`src/rtl/req_dispatch_pkg.sv`:
```
// Shared definitions for the req_dispatch8 capture-and-dispatch stage.
//   state_t    : FSM states (IDLE, GRANT)
//   NREQ       : number of request lines
//   CODE_W     : width of the granted-index code
//   popcount8  : number of set bits in an 8-bit vector (0..8)
package req_dispatch_pkg;

    localparam int NREQ   = 8;
    localparam int CODE_W = 3;

    typedef enum logic {
        IDLE,
        GRANT
    } state_t;

    function automatic logic [3:0] popcount8(input logic [7:0] v);
        logic [3:0] c;
        c = '0;
        for (int unsigned i = 0; i < NREQ; i++) begin
            c = c + {3'b000, v[i]};
        end
        return c;
    endfunction

endpackage

```
`src/rtl/pri_enc8.sv`:
```
// 8-to-3 priority encoder, purely combinational.
//   vec  : input  [7:0] request vector, bit 7 highest priority
//   code : output [2:0] 7 - index of highest set bit (bit 7 -> 000, bit 0 -> 111);
//          000 when vec is zero (callers never use that case)
module pri_enc8
    import req_dispatch_pkg::*;
(
    input  logic [NREQ-1:0]   vec,
    output logic [CODE_W-1:0] code
);

    // Ascending scan: the last (highest) set bit seen wins.
    always_comb begin
        code = '0;
        for (int unsigned i = 0; i < NREQ; i++) begin
            if (vec[i]) begin
                code = CODE_W'(NREQ - 1 - i);
            end
        end
    end

endmodule

```
`src/rtl/req_dispatch8.sv`:
```
// Capture-and-dispatch stage for eight request lines.
// Request pulses latch into a sticky pending vector; the highest-priority
// pending request is presented as a 3-bit code with a valid/ack handshake,
// and its bit is cleared on acknowledge. Requests arriving on a line that is
// already pending (and not being cleared this cycle) are counted as dropped.
//   clk      : input          rising-edge clock
//   rst      : input          asynchronous active-high reset
//   req      : input  [7:0]   request pulses, bit 7 highest priority
//   ack      : input          consumer accepts the presented code (while valid)
//   valid    : output         code holds a granted request
//   code     : output [2:0]   granted index, bit 7 -> 000 ... bit 0 -> 111
//   pending  : output [7:0]   sticky pending vector
//   drop_cnt : output [DROP_W-1:0] saturating dropped-request count
module req_dispatch8
    import req_dispatch_pkg::*;
#(
    parameter int DROP_W = 8
) (
    input  logic              clk,
    input  logic              rst,
    input  logic [NREQ-1:0]   req,
    input  logic              ack,
    output logic              valid,
    output logic [CODE_W-1:0] code,
    output logic [NREQ-1:0]   pending,
    output logic [DROP_W-1:0] drop_cnt
);

    localparam logic [DROP_W-1:0] DROP_MAX = '1;

    state_t            state;
    state_t            state_next;
    logic [NREQ-1:0]   clr;
    logic [CODE_W-1:0] enc_code;
    logic [3:0]        drops;
    logic [DROP_W+3:0] drop_sum;

    pri_enc8 u_enc (
        .vec  (pending),
        .code (enc_code)
    );

    // Code 0 maps to bit 7, so the one-hot clear is a right shift of the MSB.
    always_comb begin
        clr = '0;
        if (state == GRANT && ack) begin
            clr = 8'h80 >> code;
        end
    end

    assign drops    = popcount8(req & pending & ~clr);
    assign drop_sum = {4'b0000, drop_cnt} + {{DROP_W{1'b0}}, drops};

    // Pending register: set wins over clear on the same bit.
    always_ff @(posedge clk or posedge rst) begin
        if (rst) begin
            pending <= '0;
        end else begin
            pending <= (pending & ~clr) | req;
        end
    end

    // Dropped-request counter, sum computed 4 bits wider so saturation is exact.
    always_ff @(posedge clk or posedge rst) begin
        if (rst) begin
            drop_cnt <= '0;
        end else if (drop_sum > {4'b0000, DROP_MAX}) begin
            drop_cnt <= DROP_MAX;
        end else begin
            drop_cnt <= drop_sum[DROP_W-1:0];
        end
    end

    // Code register: loaded only when leaving IDLE, frozen through GRANT,
    // holds its last value afterwards.
    always_ff @(posedge clk or posedge rst) begin
        if (rst) begin
            code <= '0;
        end else if (state == IDLE && pending != '0) begin
            code <= enc_code;
        end
    end

    always_ff @(posedge clk or posedge rst) begin
        if (rst) begin
            state <= IDLE;
        end else begin
            state <= state_next;
        end
    end

    always_comb begin
        state_next = state;
        valid      = 1'b0;
        case (state)
            IDLE: begin
                if (pending != '0) begin
                    state_next = GRANT;
                end
            end
            GRANT: begin
                valid = 1'b1;
                if (ack) begin
                    state_next = IDLE;
                end
            end
            default: state_next = IDLE;
        endcase
    end

endmodule
```
`config.mk`:
```
export PLATFORM = ihp-sg13g2
export DESIGN_NAME = req_dispatch8
export DESIGN_NICKNAME = d
export VERILOG_FILES = /design/src/rtl/req_dispatch_pkg.sv /design/src/rtl/pri_enc8.sv /design/src/rtl/req_dispatch8.sv
export SDC_FILE = /design/constraint.sdc
export NUM_CORES = 1
export LEC_CHECK = 0
export BUFFER_PORTS_ARGS = -buffer_cell sg13g2_buf_2
export CORE_ASPECT_RATIO = 0.9
export CORE_UTILIZATION = 57
export DETAILED_ROUTE_END_ITERATION = 16
export HOLD_SLACK_MARGIN = 0.12
export PLACE_DENSITY = 0.82
export SYNTH_ARGS = -nofsm -noshare
export SYNTH_HDL_FRONTEND = slang
export SYNTH_HIERARCHICAL = 1
export SYNTH_SLANG_ARGS = --single-unit
```
`constraint.sdc`:
```
create_clock -name clk -period 2.55 [get_ports clk]
set_input_delay 0.51 -clock clk [delete_from_list [all_inputs] [get_ports clk]]
set_output_delay 0.51 -clock clk [all_outputs]
set_load 0.1 [all_outputs]
```
==> out/summary.log, run 1 <==
[timing] top achievable clock speed 0.426 GHz
[finish] summed area of non-filler cells in the final layout 3140 um^2
[critical_path] setup slack, reg-to-reg 0.33 ns
[drt] per-cell via count in the routed design 6.08
[finish] # diodes 0
[floorplan] die span in x 108 um
[logic_synthesis] count of warnings emitted by yosys 4
[pwr] worst-case vdd ir drop 0.00256 V
[clock_tree] number of buffers inserted during clock tree synthesis 5
[drt] DRC violation total after the first TritonRoute iteration 109
[logic_synthesis] cell count after synthesis 196
[worst_hold_path] hold path start drop_cnt[7]$_DFF_PP0_
[timing] final critical delay including setup and external delays 2.35 ns
[drt] first-pass detailed-route iteration total 4
[critical_path] Reg2Reg Depth 11
[timing] number of max-fanout violations in the final report 0
[pwr] power density cells 468 nW/um^2
[floorplan] Initial Utilization 0.588
[finish] final core area utilization 0.670
[grt] global router's overall resource usage 0.0704
[finish] final instance count without filler cells 240
[placement] number of port buffers 30
[grt] vias in the first global route 1474
[critical_path] Worst Setup End Kind flip-flop
[timing] final count of hold timing violations 0
[timing] setup repair after global routing missed its margin false
[clock_tree] clk sinks 20
[timing] part of the cycle the worst path needs 0.920
[floorplan] Row Count 17
[logic_synthesis] post-synthesis compound-gate area fraction 0.168
[finish] area used by multi-input combinational logic 1640 um^2
[clock_tree] worst-skew pair later-pin latency 0.19 ns
[floorplan] Vert. Die Dim 101 um
[timing] Relative slew margins 0.887
[clock_tree] TritonCTS clock tree done
[floorplan] number of top-level pins 31
[logic_synthesis] number of register bits inferred by synthesis 20
[floorplan] core area 4690 um^2
[logic_synthesis] portion of netlist area occupied by mux cells 0.0658
[logic_synthesis] count of cell types in the netlist 28
[drt] Avg WL per Cell 20.8 um
[finish] share of cells above drive strength 1 0.163
[grt] antenna violations before repair 0
[placement] HPWL after detailed placement 3960 um
[finish] net total in the final layout 253
[placement] DP Area 3070 um^2
[grt] first-pass GRT wire length 8880 um
[logic_synthesis] area share of and/or/nand/nor cells after synthesis 0.294
[clock_tree] hold buffers post-CTS 0
[critical_path] Worst path slowest cell o21ai_1
[logic_synthesis] sequential area share after synthesis 0.356
[placement] placed cells 235
[clock_tree] clk slew on worst S/H paths 0.04 ns
[critical_path] crit path launch type input pin
[drt] aggregate routed wire length 4980 um
[critical_path] Critical R2R Capture drop_cnt[5]$_DFF_PP0_
[logic_synthesis] combinational family with the most area after synthesis simple AND/OR/NAND/NOR gates
[clock_tree] H-tree level count 2
[run] max cap viols 0
[pwr] leakage dissipation 116 nW
[timing] final number of setup-violating endpoints 0
[worst_hold_path] depth of the worst hold-timing path 1
[clock_tree] setup bufs post-CTS 0
[logic_synthesis] syn_nets 207
[timing] final-layout setup total negative slack 0 ns
[floorplan] number of tap instances 0
[critical_path] cell-by-cell trace of the critical path buf_2 -> nand3_1 -> o21ai_1 -> buf_1 -> nand2_1 -> and2_1 -> xnor2_1 -> mux2_1 -> a221oi_1 -> o21ai_1 -> nor3_2 -> mux2_1
[drt] DRC 0
[logic_synthesis] area share of xor/xnor cells in the synthesized design 0.0685
[worst_hold_path] path category of the worst min-delay check reg2reg
[floorplan] die footprint 10900 um^2
[clock_tree] clock root buffer buf_4
[placement] final RePlAce weighted congestion 0.486
[critical_path] largest fanout on the critical path 6
[timing] final setup skew 0.00700 ns
[timing] pins over their slew limit 0
[drt] count of nets left with antenna violations after detail routing 0
[status] result of the run completed
[finish] Area growth, synth to finish 14.0%
[grt] pin count of the biggest net entering global routing 9
[finish] register cell area after layout 980 um^2
[timing] transition at the pin with the smallest max-transition slack 0.284 ns
[critical_path] RR Startpoint state$_DFF_PP0_
[worst_hold_path] endpoint of the worst hold path drop_cnt[7]$_DFF_PP0_
[critical_path] required time worst endpoint 2.62 ns
[logic_synthesis] Synth Area per Inst 14.1 um^2
[drt] vias post-DR 1460
[clock_tree] buffer levels on the longest clock path 2
[finish] fillers 232
[logic_synthesis] Cell Area, Synth 2760 um^2
[critical_path] arrival time at the worst endpoint 2.42 ns
[grt] sum of overflow across all layers after global routing 0
[critical_path] Largest stage delay, worst path 0.27 ns
[critical_path] CP Class in2reg
[clock_tree] post-cts sizing count 0
[logic make-up (layout without fill, tap and decap cells)]
| family | count (synthesis) | after routing |
|---|---|---|
| simple gates | 90 | 90 |
| compound gates | 45 | 45 |
| buf+inv | 18 | 62 |
| xor+xnor | 13 | 13 |
| flops | 20 | 20 |
| mux | 10 | 10 |
[where the power goes]
part	internal [mW]	total [mW]	switching [mW]
Combinational	0.266	0.761	0.495
Clock	0.0721	0.144	0.0718
Sequential	0.512	0.565	0.0529
Total	0.850	1.47	0.619
[registers in the layout, summed over array words and instances (netlist names)]
name and count:
state 1, pending 8, drop_cnt 8, code 3
[layer usage]
| layer | vias up | wire length [um] | global-route usage |
|---|---|---|---|
| Metal5 | - | 0 | 0 |
| Metal4 | 0 | 129 | 0 |
| Metal3 | 33 | 2360 | 0.115 |
| Metal2 | 650 | 2500 | 0.174 |
| Metal1 | 777 | - | - |
[placed cells by master, fill, tap and decap left out]
cell type  netlist  routed
xnor2_1         10      10
buf_1            1      15
or2_1            5       5
and2_1          10      10
xor2_1           3       3
a221oi_1         4       4
o21ai_1         23      23
mux2_1          10      10
a22oi_1          2       2
nand3_1          6       6
nor4_1           3       3
nand2b_1         8       8
a21oi_1          8       8
nor2b_1          4       4
nand2_1         23      23
buf_4            3       5
dfrbpq_1        20      20
nor3_1           7       7
nor2_1          14      14
nand4_1          1       1
buf_2            2      30
nor2_2           1       1
and3_1           2       2
nor4_2           2       2
nor3_2           1       1
inv_1           12      12
a21o_1           8       8
nand3b_1         3       3
[worst max-delay path by stage]
stage / startpoint / to / slack (ns) / cells past startpoint
2_1_floorplan: state$_DFF_PP0_ / drop_cnt[6]$_DFF_PP0_ / 0.22 / 11
3_3_place_gp: ack / drop_cnt[5]$_DFF_PP0_ / 0.08 / 12
3_5_place_dp: ack / drop_cnt[5]$_DFF_PP0_ / 0.02 / 12
4_1_cts: ack / drop_cnt[5]$_DFF_PP0_ / 0.23 / 12
5_1_grt: ack / drop_cnt[5]$_DFF_PP0_ / 0.03 / 11
6_report: ack / drop_cnt[5]$_DFF_PP0_ / 0.20 / 12
[per-stage QoR]
| stage | power (mW) | setup slack (ns) | hold slack (ns) |
|---|---|---|---|
| 6_report | 1.47 | 0.204 | 0.333 |
| 5_1_grt | 1.56 | 0.0282 | 0.353 |
| 4_1_cts | 1.48 | 0.225 | 0.338 |
| 3_5_place_dp | 1.33 | 0.0241 | 0.325 |
| 3_3_place_gp | 1.32 | 0.0813 | 0.323 |
| 2_1_floorplan | 1.20 | 0.225 | 0.579 |
[synth_stat cells (all sizes together)]
library cell	n	area (um^2)
a221oi	4	58.1
a21oi	8	72.6
xor2	3	43.5
nand3	6	54.4
nand2b	8	72.6
nor3	8	79.8
nand2	23	167
xnor2	10	145
buf	6	68.9
nand3b	3	38.1
mux2	10	181
nor4	5	76.2
and3	2	25.4
a22oi	2	21.7
inv	12	65.3
and2	10	90.7
dfrbpq	20	980
or2	5	45.4
a21o	8	102
nand4	1	10.9
nor2b	4	36.3
o21ai	23	209
nor2	15	112
[worst max-delay path, delay by kind of cell]
kind / cells / cell delay (ns)
AO/OA/AOI/OAI: 3 / 0.74
multiplexers: 2 / 0.39
XOR/XNOR: 1 / 0.15
AND/OR/NAND/NOR: 4 / 0.44
buffers and inverters: 2 / 0.20
[final cells by class]
class,instances,area share
repair buffers,45,0.121
clock buffers,5,0.0231
flip-flops and latches,20,0.312
inverters,12,0.0208
multi-input cells,158,0.523
(Power assumes the default switching activity.)
==> inputs of run 2 (changes only) <==
- MAX_ROUTING_LAYER: default -> Metal4
==> run 2 against run 1 <==
Against the previous run: cell area stayed put; routed wire length is 0.30% higher; worst hold slack better by 0.00087 ns; sequential power hardly changed; total power is 0.12% lower; die area stayed put; via count is 0.89% lower.
==> out/summary.log, run 2 (synthesis gave the netlist of run 1 again) <==
[timing] part of the cycle the worst path needs 0.920 [about the same]
[clock_tree] clock root buffer buf_4
[grt] Metal2 track utilization from global routing 0.173 [-0.000870]
[pwr] fraction of power consumed by sequential logic 0.384 [about the same]
[critical_path] count of buffering cells on the critical path with inverters included 1 [-1]
[pwr] share of power burned in the clock network 0.098 [about the same]
[pwr] Net Switching 0.618 mW [-0.29%]
[drt] count of nets left with antenna violations after detail routing 0 [unchanged]
[timing] Relative slew margins 0.886 [about the same]
[pwr] power density cells 467 nW/um^2 [-0.12%]
[pwr] sum of internal, switching and leakage power 1.47 mW [-0.12%]
[drt] DRC violation total after the first TritonRoute iteration 81 [-26%]
[drt] vias post-DR 1447 [-0.89%]
[floorplan] Row Count 17 [unchanged]
[timing] number of max-fanout violations in the final report 0 [unchanged]
[grt] global router's overall resource usage 0.0981 [+0.0278]
[grt] vias in the first global route 1486 [+0.81%]
[critical_path] Worst path slowest cell nand3_1
[grt] pin count of the biggest net entering global routing 9 [unchanged]
[floorplan] die span in x 108 um [unchanged]
[grt] most used routing layer Metal2
[placement] number of port buffers 30 [unchanged]
[timing] top achievable clock speed 0.426 GHz [about the same]
[timing] final setup skew 0.00623 ns [-0.000772 ns]
[clock_tree] setup bufs post-CTS 0 [unchanged]
[finish] # diodes 0 [unchanged]
[run] max cap viols 0 [unchanged]
[critical_path] crit path launch type input pin
[finish] area used by multi-input combinational logic 1640 um^2 [unchanged]
[drt] aggregate routed wire length 5000 um [+0.30%]
[floorplan] core area 4690 um^2 [unchanged]
[timing] pins over their slew limit 0 [unchanged]
[clock_tree] clk sinks 20 [unchanged]
[pwr] proportion of total power due to net switching 0.421 [-0.000721]
[timing] final number of setup-violating endpoints 0 [unchanged]
[clock_tree] post-cts sizing count 0 [unchanged]
[clock_tree] clk slew on worst S/H paths 0.04 ns [about the same]
[timing] transition at the pin with the smallest max-transition slack 0.286 ns [+0.00213 ns]
[timing] final count of hold timing violations 0 [unchanged]
[critical_path] arrival time at the worst endpoint 2.42 ns [about the same]
[grt] sum of overflow across all layers after global routing 0 [unchanged]
[clock_tree] number of buffers inserted during clock tree synthesis 5 [unchanged]
[floorplan] number of top-level pins 31 [unchanged]
[pwr] worst-case vdd ir drop 0.00258 V [+0.80%]
[critical_path] CP Class in2reg
[critical_path] largest fanout on the critical path 7 [+1]
[pwr] total internal power 0.850 mW [about the same]
[placement] final RePlAce weighted congestion 0.598 [+23%]
[drt] first-pass detailed-route iteration total 4 [unchanged]
[clock_tree] TritonCTS clock tree done
[grt] GR Layer Usage Metal3 0.115 [unchanged]
[clock_tree] worst-skew pair later-pin latency 0.19 ns [about the same]
[timing] setup repair after global routing missed its margin false
[critical_path] cell occurring most often along the worst timing path o21ai_1
[finish] biggest registers after layout drop_cnt x8, pending x8, code x3
[floorplan] die footprint 10900 um^2 [unchanged]
[worst_hold_path] path category of the worst min-delay check reg2reg
[drt] per-cell via count in the routed design 6.03 [-0.89%]
[timing] final critical delay including setup and external delays 2.35 ns [-0.0000660 ns]
[pwr] portion of total power attributed to combinational logic 0.518 [about the same]
[drt] DRC 0 [unchanged]
[drt] Avg WL per Cell 20.8 um [+0.30%]
[floorplan] Vert. Die Dim 101 um [unchanged]
[clock_tree] hold buffers post-CTS 0 [unchanged]
[floorplan] Initial Utilization 0.588 [unchanged]
[critical_path] cell-by-cell trace of the critical path buf_2 -> nand3_1 -> o21ai_1 -> nand3_1 -> nand4_1 -> o21ai_1 -> mux2_1 -> a221oi_1 -> o21ai_1 -> nor3_2 -> mux2_1
[finish] commonest cells after routing, fill and taps aside 30 x buf_2, 23 x o21ai_1, 23 x nand2_1
[grt] antenna violations before repair 0 [unchanged]
[timing] final-layout setup total negative slack 0 ns [unchanged]
[grt] first-pass GRT wire length 8860 um [-0.16%]
[critical_path] gate family responsible for the most delay along the worst path compound AO/OA/AOI/OAI gates
[finish] fillers 232 [unchanged]
[grt] Metal4 track demand over resource 0 [unchanged]
[placement] HPWL after detailed placement 3960 um [unchanged]
[finish] Area growth, synth to finish 14.0% [unchanged]
[status] result of the run completed
[clock_tree] H-tree level count 2 [unchanged]
[finish] net total in the final layout 253 [unchanged]
[critical_path] required time worst endpoint 2.62 ns [about the same]
[finish] share of cells above drive strength 1 0.163 [unchanged]
[critical_path] Worst Setup End Kind flip-flop
[finish] commonest non-fill, non-tap cell in the layout buf_2
[pwr] leakage dissipation 116 nW [unchanged]
[critical_path] Largest stage delay, worst path 0.33 ns [+0.06 ns]
[finish] register cell area after layout 980 um^2 [unchanged]
[floorplan] number of tap instances 0 [unchanged]
[clock_tree] buffer levels on the longest clock path 2 [unchanged]
run 2: path summary, 6_finish.rpt:
path	from	end	slack [ns]	cells after the start
setup / recovery	ack	drop_cnt[5]$_DFF_PP0_	0.20	11
hold / removal	drop_cnt[7]$_DFF_PP0_	drop_cnt[7]$_DFF_PP0_	0.33	1
setup reg to reg	state$_DFF_PP0_	drop_cnt[5]$_DFF_PP0_	0.33	10
hold reg to reg	drop_cnt[7]$_DFF_PP0_	drop_cnt[7]$_DFF_PP0_	0.33	1
max in group asynchronous	rst	pending[5]$_DFF_PP0_	1.64	3
min in group asynchronous	rst	state$_DFF_PP0_	0.61	2
run 2: final cells by class:
cell class,instances,share of cell area
Inverter,12,0.0208
Timing Repair Buffer,45,0.121
Clock buffer,5,0.0231
Multi-Input combinational cell,158,0.523
Sequential cell,20,0.312
run 2: metrics by stage:
step	instances	setup WS, ns	hold slack, ns	cell area [um^2]	utilization
6_report	240	0.204	0.334	3140	0.670
5_1_grt	240	0.0285	0.353	3140	0.670
4_1_cts	240	0.225	0.338	3140	0.670
3_5_place_dp	235	0.0241	0.325	3070	0.654
3_3_place_gp	235	0.0813	0.323	3070	0.654
2_1_floorplan	196	0.225	0.579	2760	-
run 2: per-layer routing:
layer | wire length, um | share of wire | up-vias
Metal1 | - | - | 777
Metal2 | 2550 | 0.51 | 643
Metal3 | 2350 | 0.47 | 27
Metal4 | 107 | 0.021 | 0
Metal5 | 0 | 0 | -
run 2: power by group through the flow:
stage / combinational, mW / sequential, mW / clock, mW
2_1_floorplan: 0.401 / 0.794 / 0
3_3_place_gp: 0.756 / 0.569 / 0
4_1_cts: 0.763 / 0.566 / 0.147
3_5_place_dp: 0.759 / 0.571 / 0
5_1_grt: 0.827 / 0.576 / 0.161
6_report: 0.761 / 0.564 / 0.144
==> inputs of run 3 (changes only) <==
--- a/config.mk
+++ b/config.mk
@@ -8,9 +8,8 @@
 export BUFFER_PORTS_ARGS = -buffer_cell sg13g2_buf_2
 export CORE_ASPECT_RATIO = 0.9
-export CORE_UTILIZATION = 57
+export CORE_UTILIZATION = 40
 export DETAILED_ROUTE_END_ITERATION = 16
 export HOLD_SLACK_MARGIN = 0.12
 export MAX_ROUTING_LAYER = Metal4
-export PLACE_DENSITY = 0.82
 export SYNTH_ARGS = -nofsm -noshare
 export SYNTH_HDL_FRONTEND = slang
==> constraint.sdc (replaced) <==
create_clock -name clk -period 2.55 [get_ports clk]
set_input_delay 0.3825 -clock clk [delete_from_list [all_inputs] [get_ports clk]]
set_output_delay 0.3825 -clock clk [all_outputs]
set_load 0.1 [all_outputs]
==> run 3 against run 2 <==
Against the previous run: clock-buffer cell count is the same; setup slack improved by 0.13 ns; die area grew 27%; critical path type is now reg2reg; critical endpoint is now drop_cnt[6]$_DFF_PP0_; highest routed layer unchanged.
==> out/summary.log, run 3 (synthesis gave the netlist of run 1 again) <==
[pwr] worst-case vdd ir drop 0.00198 V [-23%]
[drt] DRC 0 [unchanged]
[finish] fillers 409 [+76%]
[floorplan] core area 6570 um^2 [+40%]
[critical_path] RR Startpoint code[1]$_DFFE_PP0P_
[placement] DP Area 3050 um^2 [-0.71%]
[finish] area used by multi-input combinational logic 1640 um^2 [unchanged]
[timing] transition at the pin with the smallest max-transition slack 0.320 ns [+0.0340 ns]
[floorplan] Row Count 20 [+3]
[clock_tree] buffer levels on the longest clock path 2 [unchanged]
[finish] commonest non-fill, non-tap cell in the layout buf_2
[clock_tree] worst-skew pair later-pin latency 0.19 ns [about the same]
[timing] final setup skew 0.00454 ns [-0.00169 ns]
[grt] pin count of the biggest net entering global routing 9 [unchanged]
[status] result of the run completed
[floorplan] die footprint 13900 um^2 [+27%]
[floorplan] number of top-level pins 31 [unchanged]
[grt] first-pass GRT wire length 8670 um [-2.2%]
[floorplan] die span in x 122 um [+13%]
[clock_tree] number of buffers inserted during clock tree synthesis 5 [unchanged]
[timing] setup repair after global routing missed its margin false
[clock_tree] setup bufs post-CTS 0 [unchanged]
[finish] biggest registers after layout drop_cnt x8, pending x8, code x3
[drt] vias post-DR 1433 [-0.97%]
[pwr] leakage dissipation 228 nW [+97%]
[timing] final count of hold timing violations 0 [unchanged]
[floorplan] Initial Utilization 0.420 [-0.168]
[timing] top achievable clock speed 0.452 GHz [+5.9%]
[finish] share of cells above drive strength 1 0.165 [+0.00206]
[finish] # diodes 0 [unchanged]
[critical_path] Largest stage delay, worst path 0.23 ns [-0.10 ns]
[clock_tree] hold buffers post-CTS 0 [unchanged]
[drt] wire length on Metal3 2400 um [+2.1%]
[clock_tree] TritonCTS clock tree done
[drt] routed length on Metal2 2660 um [+4.5%]
[placement] HPWL after detailed placement 4170 um [+5.3%]
[timing] number of max-fanout violations in the final report 0 [unchanged]
[drt] routed length on Metal4 93 um [-13%]
[clock_tree] clk slew on worst S/H paths 0.04 ns [about the same]
[drt] count of nets left with antenna violations after detail routing 0 [unchanged]
[drt] Avg WL per Cell 21.7 um [+4.3%]
[timing] Relative slew margins 0.872 [-0.0136]
[drt] first-pass detailed-route iteration total 4 [unchanged]
[pwr] power density cells 469 nW/um^2 [+0.30%]
[finish] summed area of non-filler cells in the final layout 3120 um^2 [-0.69%]
[critical_path] crit path launch type flip-flop
[floorplan] number of tap instances 0 [unchanged]
[clock_tree] clock root buffer buf_4
[timing] part of the cycle the worst path needs 0.868 [-0.0516]
[critical_path] Critical Path Start code[1]$_DFFE_PP0P_
[clock_tree] H-tree level count 2 [unchanged]
[timing] final number of setup-violating endpoints 0 [unchanged]
[floorplan] Vert. Die Dim 114 um [+13%]
[grt] vias in the first global route 1525 [+2.6%]
[placement] number of port buffers 30 [unchanged]
[finish] final instance count without filler cells 237 [-1.3%]
[worst_hold_path] hold path start drop_cnt[7]$_DFF_PP0_
[placement] placed cells 232 [-1.3%]
[clock_tree] post-cts sizing count 0 [unchanged]
[clock_tree] clk sinks 20 [unchanged]
[timing] pins over their slew limit 0 [unchanged]
[grt] antenna violations before repair 0 [unchanged]
[critical_path] cell-by-cell trace of the critical path nand2b_1 -> o21ai_1 -> buf_1 -> a21o_1 -> a21oi_1 -> a21o_1 -> mux2_1 -> a221oi_1 -> o21ai_1 -> nor4_2 -> mux2_1
[finish] net total in the final layout 250 [-1.2%]
[timing] final-layout setup total negative slack 0 ns [unchanged]
[grt] global router's overall resource usage 0.0768 [-0.0213]
[run] max cap viols 0 [unchanged]
[critical_path] largest fanout on the critical path 7 [unchanged]
[worst_hold_path] path category of the worst min-delay check reg2reg
[drt] aggregate routed wire length 5150 um [+3.0%]
[critical_path] required time worst endpoint 2.62 ns [about the same]
[critical_path] Worst Setup End Kind flip-flop
[critical_path] CP Class reg2reg
[finish] Area growth, synth to finish 13.2%
[drt] per-cell via count in the routed design 6.05 [+0.29%]
[grt] sum of overflow across all layers after global routing 0 [unchanged]
[timing] final critical delay including setup and external delays 2.21 ns [-0.132 ns]
[critical_path] arrival time at the worst endpoint 2.28 ns [-0.14 ns]
[drt] DRC violation total after the first TritonRoute iteration 73 [-9.9%]
[placement] final RePlAce weighted congestion 0.579 [-3.1%]
[finish] commonest cells after routing, fill and taps aside 30 x buf_2, 23 x o21ai_1, 23 x nand2_1
[finish] register cell area after layout 980 um^2 [unchanged]
[critical_path] Reg2Reg Depth 11 [+1]
[critical_path] Worst path slowest cell o21ai_1
[worst_hold_path] depth of the worst hold-timing path 1 [unchanged]
-- run 3: changes by cell type in the layout (fill, tap and decap cells not counted), sizes merged --
cell,change
buf,-3
-- run 3: layout make-up --
class,instances,share of cell area
Inverter,12,0.0209
Sequential cell,20,0.314
Timing Repair Buffer,42,0.115
Multi-Input combinational cell,158,0.526
Clock buffer,5,0.0233
-- run 3: final timing paths --
path,end,slack [ns]
min in group asynchronous,code[0]$_DFFE_PP0P_,0.52
hold / removal,drop_cnt[7]$_DFF_PP0_,0.32
setup reg to reg,drop_cnt[6]$_DFF_PP0_,0.34
max in group asynchronous,pending[5]$_DFF_PP0_,1.72
hold reg to reg,drop_cnt[7]$_DFF_PP0_,0.32
setup / recovery,drop_cnt[6]$_DFF_PP0_,0.34
-- run 3: per-layer routing --
metal	track usage	part of all wire	up-vias
Metal5	-	0	-
Metal3	0.0860	0.47	23
Metal2	0.139	0.52	638
Metal1	-	-	772
Metal4	0.00107	0.018	0
-- run 3: critical path, delay by kind of cell, from the launching register on --
kind | cells | cell delay (ns)
AOI/OAI and AO/OA | 6 | 1.09
buffers and inverters | 1 | 0.15
DFF | 1 | 0.21
and+or+nand+nor | 2 | 0.35
muxes | 2 | 0.30
-- run 3: power by group --
part           total, mW  switching (mW)  internal (mW)
combinational      0.761           0.497          0.264
clock              0.138          0.0659         0.0720
sequential         0.564          0.0518          0.512
total               1.46           0.615          0.847
-- run 3: metrics by stage --
step	hold WS, ns	util	total power, mW	setup WS, ns
floorplan	0.459	-	1.20	0.225
global placement	0.329	0.464	1.33	0.208
detailed placement	0.312	0.464	1.33	0.168
CTS	0.325	0.475	1.47	0.319
global route	0.342	0.475	1.55	0.0784
finish	0.323	0.475	1.46	0.335
